## config.mk

```make
export PLATFORM = ihp-sg13g2
export DESIGN_NAME = dt_scheduler
export DESIGN_NICKNAME = d
export VERILOG_FILES = /design/src/rtl/dt_sched_pkg.sv /design/src/rtl/dt_min_tree.sv /design/src/rtl/dt_scheduler.sv
export VERILOG_INCLUDE_DIRS = /design/src /design/src/rtl
export SDC_FILE = /design/constraint.sdc
export NUM_CORES = 1
export LEC_CHECK = 0
export ABC_CLOCK_PERIOD_IN_PS = 28600
export BUFFER_PORTS_ARGS = -buffer_cell sg13g2_buf_2
export CORE_UTILIZATION = 45
export CTS_CLUSTER_SIZE = 8
export DETAILED_ROUTE_END_ITERATION = 16
export PLACE_DENSITY = 0.62
export SYNTH_ARGS = -nofsm -noshare
export SYNTH_HDL_FRONTEND = slang
export SYNTH_HIERARCHICAL = 1
export SYNTH_SLANG_ARGS = --single-unit
```

## constraint.sdc

```tcl
create_clock -name emu_clk -period 28.6 [get_ports emu_clk]
set_input_delay 5.72 -clock emu_clk [delete_from_list [all_inputs] [get_ports emu_clk]]
set_output_delay 5.72 -clock emu_clk [all_outputs]
set_load 0.05 [all_outputs]
```

## src/rtl/signals.sv

```systemverilog
// Shared fixed-point format of emulator timestep values (dt).
`ifndef DT_WIDTH
`define DT_WIDTH 16
`endif
`ifndef DT_EXPONENT
`define DT_EXPONENT -8
`endif

```

## src/rtl/dt_sched_pkg.sv

```systemverilog
// Common types and defaults for the emulated-time scheduler.
`ifndef DT_WIDTH
`include "signals.sv"
`endif

package dt_sched_pkg;

    typedef enum logic [1:0] {
        ST_IDLE,
        ST_RUN,
        ST_STEP,
        ST_HALT
    } sched_state_e;

    localparam int TIME_WIDTH_DEF = 40;
    localparam int DT_W           = `DT_WIDTH;
    localparam int DT_EXP         = `DT_EXPONENT;

endpackage

```

## src/rtl/dt_min_tree.sv

```systemverilog
// Combinational minimum of the valid dt candidates, with the index of the
// lowest-numbered requester holding that minimum.
module dt_min_tree #(
    parameter int N_REQ    = 4,
    parameter int DT_WIDTH = 16,
    localparam int IDX_W   = (N_REQ > 1) ? $clog2(N_REQ) : 1
) (
    input  logic [N_REQ-1:0][DT_WIDTH-1:0] val,
    input  logic [N_REQ-1:0]               valid,
    output logic [DT_WIDTH-1:0]            min_val,
    output logic [IDX_W-1:0]               min_idx,
    output logic                           any_valid
);

    // NOTE: every output gets a default before the loop, so no path infers a latch.
    always_comb begin
        min_val   = '0;
        min_idx   = '0;
        any_valid = 1'b0;
        // Strict less-than keeps the earliest index on ties.
        for (int i = 0; i < N_REQ; i++) begin
            if (valid[i] && (!any_valid || val[i] < min_val)) begin
                min_val   = val[i];
                min_idx   = IDX_W'(i);
                any_valid = 1'b1;
            end
        end
    end

endmodule

```

## src/rtl/dt_scheduler.sv

```systemverilog
// Grants one emulated timestep per cycle (smallest request, capped and
// truncated to the stop point) and accumulates emulated time.
module dt_scheduler
    import dt_sched_pkg::*;
#(
    parameter int N_REQ      = 4,
    parameter int DT_WIDTH   = `DT_WIDTH,
    parameter int TIME_WIDTH = TIME_WIDTH_DEF
) (
    input  logic                           emu_clk,
    input  logic                           emu_rst,
    input  logic [N_REQ-1:0][DT_WIDTH-1:0] dt_req,
    input  logic [N_REQ-1:0]               req_en,
    input  logic [DT_WIDTH-1:0]            dt_max,
    input  logic [TIME_WIDTH-1:0]          stop_time,
    input  logic                           run,
    input  logic                           step,
    output logic [DT_WIDTH-1:0]            emu_dt,
    output logic [N_REQ-1:0]               grant,
    output logic [TIME_WIDTH-1:0]          emu_time,
    output logic                           halted
);

    localparam int IDX_W = (N_REQ > 1) ? $clog2(N_REQ) : 1;
    // Wide enough to hold time plus dt without overflow, whichever is wider.
    localparam int CW = ((TIME_WIDTH > DT_WIDTH) ? TIME_WIDTH : DT_WIDTH) + 1;
    localparam logic [CW-1:0] TIME_MAX = CW'({TIME_WIDTH{1'b1}});

    sched_state_e                   state, state_next;
    logic [N_REQ-1:0][DT_WIDTH-1:0] cand;
    logic [DT_WIDTH-1:0]            tree_min, dt_min, dt_sel;
    logic [IDX_W-1:0]               tree_idx;
    logic                           any_en, active, reach;
    logic [CW-1:0]                  time_w, stop_w, rem_w, sum_w;

    always_comb begin
        for (int i = 0; i < N_REQ; i++) begin
            cand[i] = dt_req[i][DT_WIDTH-1] ? '0 : dt_req[i];
        end
    end

    dt_min_tree #(
        .N_REQ   (N_REQ),
        .DT_WIDTH(DT_WIDTH)
    ) u_min_tree (
        .val      (cand),
        .valid    (req_en),
        .min_val  (tree_min),
        .min_idx  (tree_idx),
        .any_valid(any_en)
    );

    assign dt_min = (any_en && tree_min < dt_max) ? tree_min : dt_max;
    assign time_w = CW'(emu_time);
    assign stop_w = CW'(stop_time);
    assign rem_w  = (stop_w > time_w) ? stop_w - time_w : '0;
    assign active = (state == ST_RUN) || (state == ST_STEP);

    always_comb begin
        dt_sel = dt_min;
        if (stop_time != '0 && rem_w < CW'(dt_min)) begin
            dt_sel = rem_w[DT_WIDTH-1:0];
        end
        emu_dt = active ? dt_sel : '0;
        grant  = '0;
        // A requester is credited only when its own value is what was granted.
        if (active && any_en && dt_sel == tree_min) begin
            grant[tree_idx] = 1'b1;
        end
    end

    assign sum_w = time_w + CW'(emu_dt);
    assign reach = active && (stop_time != '0) && (sum_w >= stop_w);

    always_comb begin
        state_next = state;
        unique case (state)
            ST_IDLE: begin
                if (run)       state_next = ST_RUN;
                else if (step) state_next = ST_STEP;
            end
            ST_RUN: begin
                if (reach)     state_next = ST_HALT;
                else if (!run) state_next = ST_IDLE;
            end
            ST_STEP: state_next = reach ? ST_HALT : ST_IDLE;
            ST_HALT: begin
                if (stop_time > emu_time) state_next = ST_IDLE;
            end
        endcase
    end

    // NOTE: non-blocking assignments so every register samples pre-edge values.
    always_ff @(posedge emu_clk) begin
        if (emu_rst) begin
            state    <= ST_IDLE;
            emu_time <= '0;
            halted   <= 1'b0;
        end else begin
            state    <= state_next;
            emu_time <= (sum_w > TIME_MAX) ? TIME_MAX[TIME_WIDTH-1:0] : sum_w[TIME_WIDTH-1:0];
            halted   <= (state_next == ST_HALT);
        end
    end

endmodule

```

==> results of run 1 <==
cell type report:
type / count / area (µm²) / area share, %
inverters: 140 / 806 / 3.14
clock buffers: 9 / 212 / 0.827
clock inverters: 5 / 27.2 / 0.106
flip-flops and latches: 43 / 2110 / 8.21
repair buffers: 301 / 2530 / 9.84
tie cells: 60 / 435 / 1.70
multi-input cells: 1880 / 19500 / 76.2
worst max-delay path: cells and delay by family:
family          cells  cell delay (ps)
xor+xnor            2              240
simple gates       20             3000
compound gates     14             2530
buf+inv            14             2410
mux                 3              730
routing by layer:
metal | global-route usage [%] | routed length [µm] | vias to the layer above | part of all wire [%]
Metal5 | 0 | 93 | - | 0.13
Metal1 | - | - | 8273 | -
Metal3 | 19.1 | 31500 | 942 | 43
Metal4 | 0.523 | 6070 | 20 | 8.3
Metal2 | 31.0 | 35400 | 8031 | 48
cells by family (layout without fill, tap and decap cells):
logic type	Yosys count	count (layout)	share of synthesized area, %
and+or+nand+nor	1069	1069	38.3
muxes	67	67	4.75
other	2	60	0.0567
AOI/OAI and AO/OA	590	590	24.6
buffers and inverters	429	455	15.4
xor gates and xnor gates	154	154	8.73
DFF	43	43	8.23
Yosys cell counts, drive strengths merged:
cell | n | share of area, %
a22oi | 49 | 2.1
a21o | 56 | 2.8
or4 | 14 | 0.79
a221oi | 113 | 6.4
tielo | 1 | 0.028
or2 | 35 | 1.2
a21oi | 199 | 7.2
xnor2 | 106 | 6.0
nor2 | 197 | 5.7
and2 | 66 | 2.3
tiehi | 1 | 0.028
nand3b | 16 | 0.79
mux2 | 67 | 4.7
nor4 | 61 | 3.1
o21ai | 173 | 6.1
buf | 289 | 12
nor2b | 145 | 5.2
nand4 | 56 | 2.4
nand2 | 178 | 5.1
nor3 | 82 | 3.0
xor2 | 48 | 2.7
nand2b | 82 | 2.9
nand3 | 80 | 2.8
and3 | 19 | 0.94
inv | 140 | 3.1
and4 | 16 | 0.91
dfrbpq | 43 | 8.2
or3 | 22 | 1.1
state kept, by name (all words and copies together) (netlist names):
name,cells
emu_time,40
state,2
halted,1
power groups by stage:
stage	Clock (mW)	Combinational, mW	Sequential (mW)
2_1_floorplan	0	0.200	0.0946
3_3_place_gp	0	0.242	0.0912
3_5_place_dp	0	0.245	0.0914
4_1_cts	0.0457	0.246	0.0905
5_1_grt	0.0480	0.274	0.0909
6_report	0.0456	0.253	0.0906
path summary, 6_finish.rpt:
| kind | start | cells past startpoint | slack [ps] | endpoint |
|---|---|---|---|---|
| min | emu_time[38] | 2 | 420 | emu_time[38] |
| max | dt_req[31] | 53 | 8250 | grant[0] |
| max reg2reg | emu_time[35] | 33 | 20450 | state[0] |
| min reg2reg | emu_time[38] | 2 | 420 | emu_time[38] |
stage by stage:
step	power (mW)	instance area [µm²]	util, %	hold slack (ps)
after floorplan	0.295	26000	-	481
final	0.389	25700	46.0	422
after CTS	0.383	25700	46.0	428
after detailed placement	0.337	25400	45.6	419
after global placement	0.333	25400	45.6	409
after global routing	0.413	25700	46.0	472
==> out/metrics.cfg, run 1 <==
[status]
run_status=finished clean

[route]
via_per_inst=7.08
postRouteAntennaNets=0
drt_iter0_drc=1525
vias=17300
drt_pre_antenna_iters=5
total_length_of_routed_wires_mm=73.0
detail_route.drc_violations=0
avgRoutedWirePerCell_um=30.0

[power]
p_comb_share_pct=65.0
internal_power_consumption_mw=0.200
switching_share_pct=48.1
powerDensity_nw_per_um2=15.2
total_switching_power_mw=0.187
p_leak_nw=1940
clock_power_share_pct=11.7
seq_power_share_pct=23.3
max_vdd_drop_mv=0.283

[floorplan]
dieHeight_um=274
start_util_pct=45.9
total_die_area_um2=74800
std_cell_rows=62
placeableCoreArea_um2=55800
tap-cell-count=0
chipWidth_um=274
num_io_pins=189

[layout]
layout_commonest_cell=sg13g2_a21oi_1
diodes=0
nFillCells=3711
fraction_of_layout_cells_with_a_size_suffix_above_1_pct=9.68
most-common-layout-cells=sg13g2_a21oi_1 (194), sg13g2_nor2_1 (192), sg13g2_buf_2 (188), sg13g2_nand2_1 (176), sg13g2_o21ai_1 (173)
area_growth_pct=0.184
instances_no_fill=2438
numnets_final=2563

[run]
maxCapViolCount=0

[cts]
ctsResizeCount=0
clk_sink_count=43
tritoncts_buffer_count=9
cts_hold_repair.buffers=0
cts_tree=built
worstSkewPairLatency_ps=190
path_clk_slew_ps=30
post-cts-setup-buffer-count=0
cts_htree_levels=3
ctsRootBufferMaster=sg13g2_buf_8
clockBufferDepth=2

[global_route]
track_usage_pct=12.4
antenna_found_initial=0
vias_in_the_first_global_route=16000
grt_first_pass_wirelength_mm=109
globalRoute.totalOverflow=0
grt_start_max_net_pins=9

[setup_path]
setup.worst_path.end_class=output port
critPathMaxStageDelay_ps=340
timing.critical_path.fanout_max=8
crit_path_top_delay_cell=sg13g2_nor2_1
worst_setup_path_start_kind=primary input
crit_type=in2out
cp_data_arrival_time_ps=14630
critical_path.most_common_cell=sg13g2_buf_1
worst_ep_required_time_ps=22880

[placed_design]
gp_congestion=0.558
detailed_place_hpwl_mm=62.2
number_of_port_buffers=188
preCtsSetupSlack_ps=8530
placedCellCount=2424

[timing]
max_slew_margin_pct=56.7
grt_setup_unrepaired=no
fmaxAchievable_mhz=49.2
report.final.hold_viol_count=0
finalSetupViolCount=0
timing.final.crit_period_ps=20350
timing.final.max_slew_violations=0
timing.final.crit_share_pct=71.1
finalClockSkew_ps=6.73
setup_ws_ps=8250
tightestPinTransition_ps=1090
setup-tns-final_ps=0
fanout_violations=0

[synth]
synthesis.area_per_instance_um2=10.9
synth.lib_cells_used.distinct=43
yosysWarningCount=4
ys_seq_elements=43
post_synth_instance_area_um2=25600
synthCells=2354
synth-seq-area-share_pct=8.23

[worst_hold_path]
min_path_type=reg2reg

Power figures use the tool's default switching activity.
==> inputs of run 2 (changes only) <==
--- a/config.mk
+++ b/config.mk
@@ -6,12 +6,13 @@
 export SDC_FILE = /design/constraint.sdc
 export NUM_CORES = 1
 export LEC_CHECK = 0
-export ABC_CLOCK_PERIOD_IN_PS = 28600
+export ABC_AREA = 1
+export ABC_CLOCK_PERIOD_IN_PS = 19400
 export BUFFER_PORTS_ARGS = -buffer_cell sg13g2_buf_2
 export CORE_UTILIZATION = 45
 export CTS_CLUSTER_SIZE = 8
 export DETAILED_ROUTE_END_ITERATION = 16
-export PLACE_DENSITY = 0.62
+export PLACE_DENSITY = 0.64
 export SYNTH_ARGS = -nofsm -noshare
 export SYNTH_HDL_FRONTEND = slang
 export SYNTH_HIERARCHICAL = 1
==> constraint.sdc (replaced) <==
create_clock -name emu_clk -period 19.4 [get_ports emu_clk]
set_input_delay 3.88 -clock emu_clk [delete_from_list [all_inputs] [get_ports emu_clk]]
set_output_delay 3.88 -clock emu_clk [all_outputs]
set_load 0.05 [all_outputs]
==> out/metrics.cfg, run 2 <==
[layout]
reg.largest.list=emu_time (40), state (2), halted (1)
fraction_of_layout_cells_with_a_size_suffix_above_1_pct=14.6  ; +4.9 points
final_core_util_pct=51.1  ; +5.1 points
most-common-layout-cells=sg13g2_nand2_1 (372), sg13g2_inv_1 (282), sg13g2_nor2_1 (245), sg13g2_buf_2 (188), sg13g2_a21oi_1 (127)
largest_register=emu_time
fin_area_um2=18400  ; -28%
layout_commonest_cell=sg13g2_nand2_1
diodes=0  ; unchanged
instances_no_fill=1994  ; -18%
numnets_final=2119  ; -17%
largest_register_ff_count=40  ; unchanged
area_growth_pct=12.1

[placed_design]
number_of_port_buffers=188  ; unchanged
gp_congestion=0.531  ; -4.9%
placedCellCount=1980  ; -18%
detailed_place_hpwl_mm=37.3  ; -40%
dpl-instance-area_um2=18200  ; -29%
preCtsSetupSlack_ps=3590  ; -4940 ps

[route]
vias=11100  ; -35%
total_length_of_routed_wires_mm=42.0  ; -43%
drt_pre_antenna_iters=5  ; unchanged
avgRoutedWirePerCell_um=21.1  ; -30%
postRouteAntennaNets=0  ; unchanged
drt_iter0_drc=526  ; -66%
via_per_inst=5.59  ; -21%
detail_route.drc_violations=0  ; unchanged

[timing]
fin_worst_hold_slack_ps=362  ; -59.4 ps
grt_setup_unrepaired=no
tightestPinTransition_ps=357  ; -729 ps
timing.final.crit_period_ps=15930
finalClockSkew_ps=5.98  ; -0.748 ps
fmaxAchievable_mhz=62.8
timing.final.crit_share_pct=82.1
max_slew_margin_pct=85.8  ; +29 points
timing.final.max_slew_violations=0  ; unchanged
finalSetupViolCount=0  ; unchanged
setup-tns-final_ps=0  ; unchanged
fanout_violations=0  ; unchanged
setup_ws_ps=3470  ; -4790 ps
report.final.hold_viol_count=0  ; unchanged

[setup_path]
cp_top_family=simple AND/OR/NAND/NOR gates
cp_data_arrival_time_ps=12050  ; -2580 ps
setup.worst_path.end_class=output port
path_buf_inv=19  ; +5
crit_path_top_delay_cell=sg13g2_nor4_1
worst_ep_required_time_ps=15520  ; -7360 ps
timing.critical_path.fanout_max=8  ; unchanged
critPathMaxStageDelay_ps=310  ; -30 ps
worst_setup_path_start_kind=primary input
critical_path.most_common_cell=sg13g2_nand2_1
crit_type=in2out

[cts]
ctsRootBufferMaster=sg13g2_buf_8
cts_hold_repair.buffers=0  ; unchanged
cts_htree_levels=3  ; unchanged
tritoncts_buffer_count=9  ; unchanged
post-cts-setup-buffer-count=0  ; unchanged
worstSkewPairLatency_ps=190  ; about the same
clk_sink_count=43  ; unchanged
path_clk_slew_ps=30  ; about the same
cts_tree=built
clockBufferDepth=2  ; unchanged
ctsResizeCount=0  ; unchanged

[floorplan]
total_die_area_um2=51100  ; -32%
placeableCoreArea_um2=36000  ; -35%
num_io_pins=189  ; unchanged
chipWidth_um=226  ; -17%
start_util_pct=45.6  ; -0.33 points
std_cell_rows=50  ; -19%
dieHeight_um=226  ; -17%
tap-cell-count=0  ; unchanged

[global_route]
track_usage_pct=10.8  ; -1.6 points
grt_first_pass_wirelength_mm=66.0  ; -40%
vias_in_the_first_global_route=10700  ; -33%
grt_start_max_net_pins=9  ; unchanged
globalRoute.totalOverflow=0  ; unchanged
antenna_found_initial=0  ; unchanged

[synth]
yosysMostFrequentCell=sg13g2_nand2_1
synthesis.area_per_instance_um2=9.43  ; -13%
synth_top_cell_by_area=sg13g2_nand2_1
ys_seq_elements=43  ; unchanged
synth_commonest_cells=sg13g2_nand2_1 (372), sg13g2_inv_1 (277), sg13g2_nor2_1 (245)
synth.lib_cells_used.distinct=38  ; -12%
synth-seq-area-share_pct=12.8  ; +4.6 points
yosysWarningCount=4  ; unchanged
netlist.area_leader.share_pct=16.5  ; +8.2 points
post_synth_instance_area_um2=16400  ; -36%
yosys_most_used_dff=sg13g2_dfrbpq_1
synth.area.top_cells=sg13g2_nand2_1 (16%), sg13g2_dfrbpq_1 (13%), sg13g2_nor2_1 (11%)
synthCells=1740  ; -26%

[power]
p_leak_nw=1130  ; -42%
powerDensity_nw_per_um2=23.7  ; +56%
max_vdd_drop_mv=1.06  ; +270%
totalPowerFinal_mw=0.437  ; +12%

[status]
run_status=finished clean

[run]
maxCapViolCount=0  ; unchanged

[worst_hold_path]
min_path_type=reg2reg

==> run 2: changes by cell type after synthesis, moves of 64 or more <==
cell,previous run,this run
sg13g2_buf_1,131,21
sg13g2_nand2_1,176,372
sg13g2_a221oi_1,113,8
sg13g2_mux2_1,67,2
sg13g2_inv_1,137,277
sg13g2_o21ai_1,173,96
sg13g2_a21oi_1,194,127
sg13g2_xnor2_1,106,42
sg13g2_buf_2,81,1
==> run 2: metal layers <==
metal	GRT usage, %	vias up	routed length (µm)
Metal4	0	2	1370
Metal1	-	5971	-
Metal2	27.3	4930	22600
Metal3	16.9	246	18000
Metal5	0	-	14
==> run 2: worst min-delay path, stage by stage (launching register included) <==
cell and delay [ps]:
sg13g2_dfrbpq_1 190, sg13g2_nand3b_1 90, sg13g2_nand2_2 40
==> run 2: path summary, 6_finish.rpt <==
check	depth (start not counted)	end	start	slack (ps)
setup / recovery	89	grant[0]	dt_req[31]	3470
hold / removal	2	state[0]	state[1]	360
hold reg to reg	2	state[0]	state[1]	360
setup reg to reg	68	emu_time[20]	emu_time[0]	12510
==> run 2: report_power, final <==
part	switching, mW	internal [mW]
clock network	0.0276	0.0349
logic	0.155	0.0859
registers	0.00404	0.128
==> run 2: cell type report <==
class / count / area [µm²]
Timing Repair Buffer: 232 / 2020
Fill cell: 2458 / 17600
Clock inverter: 5 / 27.2
Clock buffer: 9 / 212
Sequential cell: 43 / 2110
Multi-Input combinational cell: 1361 / 12000
Tie cell: 54 / 392
Inverter: 290 / 1620
==> run 2: kinds of logic (layout without fill, tap and decap cells) <==
logic type / count (synthesis) / after routing / share of synthesized area [%]
AO/OA/AOI/OAI: 283 / 283 / 16.7
XOR/XNOR: 54 / 54 / 4.78
buffers and inverters: 334 / 536 / 13.9
flip-flops: 43 / 43 / 12.8
multiplexers: 2 / 2 / 0.221
other: 2 / 54 / 0.0885
AND/OR/NAND/NOR: 1022 / 1022 / 51.5
==> inputs of run 3 (changes only) <==
--- a/config.mk
+++ b/config.mk
@@ -7,12 +7,12 @@
 export NUM_CORES = 1
 export LEC_CHECK = 0
 export ABC_AREA = 1
-export ABC_CLOCK_PERIOD_IN_PS = 19400
+export ABC_CLOCK_PERIOD_IN_PS = 14200
 export BUFFER_PORTS_ARGS = -buffer_cell sg13g2_buf_2
 export CORE_UTILIZATION = 45
 export CTS_CLUSTER_SIZE = 8
 export DETAILED_ROUTE_END_ITERATION = 16
-export PLACE_DENSITY = 0.64
+export PLACE_DENSITY = 0.67
 export SYNTH_ARGS = -nofsm -noshare
 export SYNTH_HDL_FRONTEND = slang
 export SYNTH_HIERARCHICAL = 1
==> constraint.sdc (replaced) <==
create_clock -name emu_clk -period 14.2 [get_ports emu_clk]
set_input_delay 2.84 -clock emu_clk [delete_from_list [all_inputs] [get_ports emu_clk]]
set_output_delay 2.84 -clock emu_clk [all_outputs]
set_load 0.05 [all_outputs]
==> out/metrics.cfg, run 3 (same netlist as run 2, synthesis figures left out) <==
[placed_design]
detailed_place_hpwl_mm=36.6  ; -1.8%
gp_congestion=0.528  ; -0.58%
number_of_port_buffers=188  ; unchanged

[layout]
final_core_util_pct=51.3  ; +0.26 points
largest_register=emu_time
largest_register_ff_count=40  ; unchanged
fraction_of_layout_cells_with_a_size_suffix_above_1_pct=15.2  ; +0.61 points
diodes=0  ; unchanged
layout_commonest_cell=sg13g2_nand2_1
reg.largest.list=emu_time (40), state (2), halted (1)
numnets_final=2124  ; +0.24%
most-common-layout-cells=sg13g2_nand2_1 (371), sg13g2_inv_1 (282), sg13g2_nor2_1 (245), sg13g2_buf_2 (195), sg13g2_a21oi_1 (126)
area_growth_pct=12.7

[cts]
cts_hold_repair.buffers=0  ; unchanged
worstSkewPairLatency_ps=180  ; about the same
cts_tree=built
ctsRootBufferMaster=sg13g2_buf_8
tritoncts_buffer_count=9  ; unchanged
path_clk_slew_ps=30  ; about the same
cts_htree_levels=3  ; unchanged
clk_sink_count=43  ; unchanged
clockBufferDepth=2  ; unchanged

[setup_path]
worstRegToRegCells=70  ; +2.9%
worst_setup_path_start_kind=primary input
crit_type=in2out
critical_path.most_common_cell=sg13g2_nand2_1
crit_path_top_delay_cell=sg13g2_a221oi_1
cp_data_arrival_time_ps=10470  ; -1580 ps
critPathMaxStageDelay_ps=190  ; -120 ps
worst_ep_required_time_ps=11360  ; -4160 ps
timing.critical_path.fanout_max=8  ; unchanged
setup.worst_path.end_class=output port

[timing]
tightestPinTransition_ps=399  ; +42.3 ps
timing.final.crit_period_ps=13310
finalSetupViolCount=0  ; unchanged
finalClockSkew_ps=4.69  ; -1.29 ps
fmaxAchievable_mhz=75.1
timing.final.crit_share_pct=93.7
fanout_violations=0  ; unchanged
fin_worst_hold_slack_ps=356  ; -6.55 ps
timing.final.max_slew_violations=0  ; unchanged
report.final.hold_viol_count=0  ; unchanged
max_slew_margin_pct=84.1  ; -1.7 points

[power]
max_vdd_drop_mv=1.67  ; +57%
p_leak_nw=1120  ; -0.81%
powerDensity_nw_per_um2=32.2  ; +36%

[global_route]
grt_first_pass_wirelength_mm=64.8  ; -1.7%
vias_in_the_first_global_route=10900  ; +1.9%
track_usage_pct=10.6  ; -0.21 points
antenna_found_initial=0  ; unchanged
grt_start_max_net_pins=9  ; unchanged
globalRoute.totalOverflow=0  ; unchanged

[floorplan]
tap-cell-count=0  ; unchanged
chipWidth_um=226  ; unchanged
placeableCoreArea_um2=36000  ; unchanged
start_util_pct=45.6  ; unchanged
std_cell_rows=50  ; unchanged
dieHeight_um=226  ; unchanged
num_io_pins=189  ; unchanged
total_die_area_um2=51100  ; unchanged

[route]
drt_pre_antenna_iters=5  ; unchanged
postRouteAntennaNets=0  ; unchanged
detail_route.drc_violations=0  ; unchanged
via_per_inst=5.52  ; -1.2%
vias=11000  ; -0.99%
drt_iter0_drc=583  ; +11%
avgRoutedWirePerCell_um=20.6  ; -2.0%
total_length_of_routed_wires_mm=41.2  ; -1.7%

[status]
run_status=finished clean

[run]
maxCapViolCount=0  ; unchanged

[worst_hold_path]
whs_path_depth=2  ; unchanged
min_path_type=reg2reg

run 3: power by group:
group	total (mW)	switching, mW	internal [mW]
Combinational	0.330	0.211	0.119
Clock	0.0850	0.0364	0.0477
Sequential	0.180	0.00533	0.175
run 3: worst paths after layout:
kind	start	endpoint	slack [ps]
hold / removal	state[1]	state[0]	360
hold reg to reg	state[1]	state[0]	360
setup reg to reg	emu_time[0]	emu_time[22]	7110
setup / recovery	dt_req[31]	grant[0]	890
run 3: worst max-delay path, delay by kind of cell:
family                 cells  cell delay, ps
buffers and inverters     16            1900
AND/OR/NAND/NOR           50            4250
AO/OA/AOI/OAI             17            1490
run 3: final cells by class:
type | instances | area (µm²)
clock buffer | 9 | 212
clock inverter | 5 | 27.2
fill | 2468 | 17500
inverter | 290 | 1620
multi-input combinational | 1361 | 12000
sequential | 43 | 2110
tie | 54 | 392
timing repair buffer | 237 | 2090
run 3: what timing repair did:
| action | CTS | global route |
|---|---|---|
| setup buffers | 0 | 3 |
| setup endpoints to repair | 0 | 4 |
| hold endpoints to repair | 0 | 0 |
| gates resized for setup | 0 | 15 |
run 3: per-layer routing:
layer   vias to the layer above  wire, µm  track usage, %
Metal1                     5973         -               -
Metal2                     4789     21900            26.7
Metal3                      275     17700            16.6
Metal4                        2      1710          0.0429
Metal5                        -         4               0
run 3: per-stage QoR:
stage | std cells | power, mW | setup WS [ps] | TNS [ps] | cell area, µm²
4_1_cts | 1996 | 0.593 | 631 | 0 | 18400
3_5_place_dp | 1982 | 0.506 | 671 | 0 | 18200
5_1_grt | 1999 | 0.640 | -40.2 | -40.2 | 18500
6_report | 1999 | 0.595 | 888 | 0 | 18500
2_1_floorplan | 1792 | 0.433 | 2260 | 0 | 16800
3_3_place_gp | 1982 | 0.504 | 996 | 0 | 18200
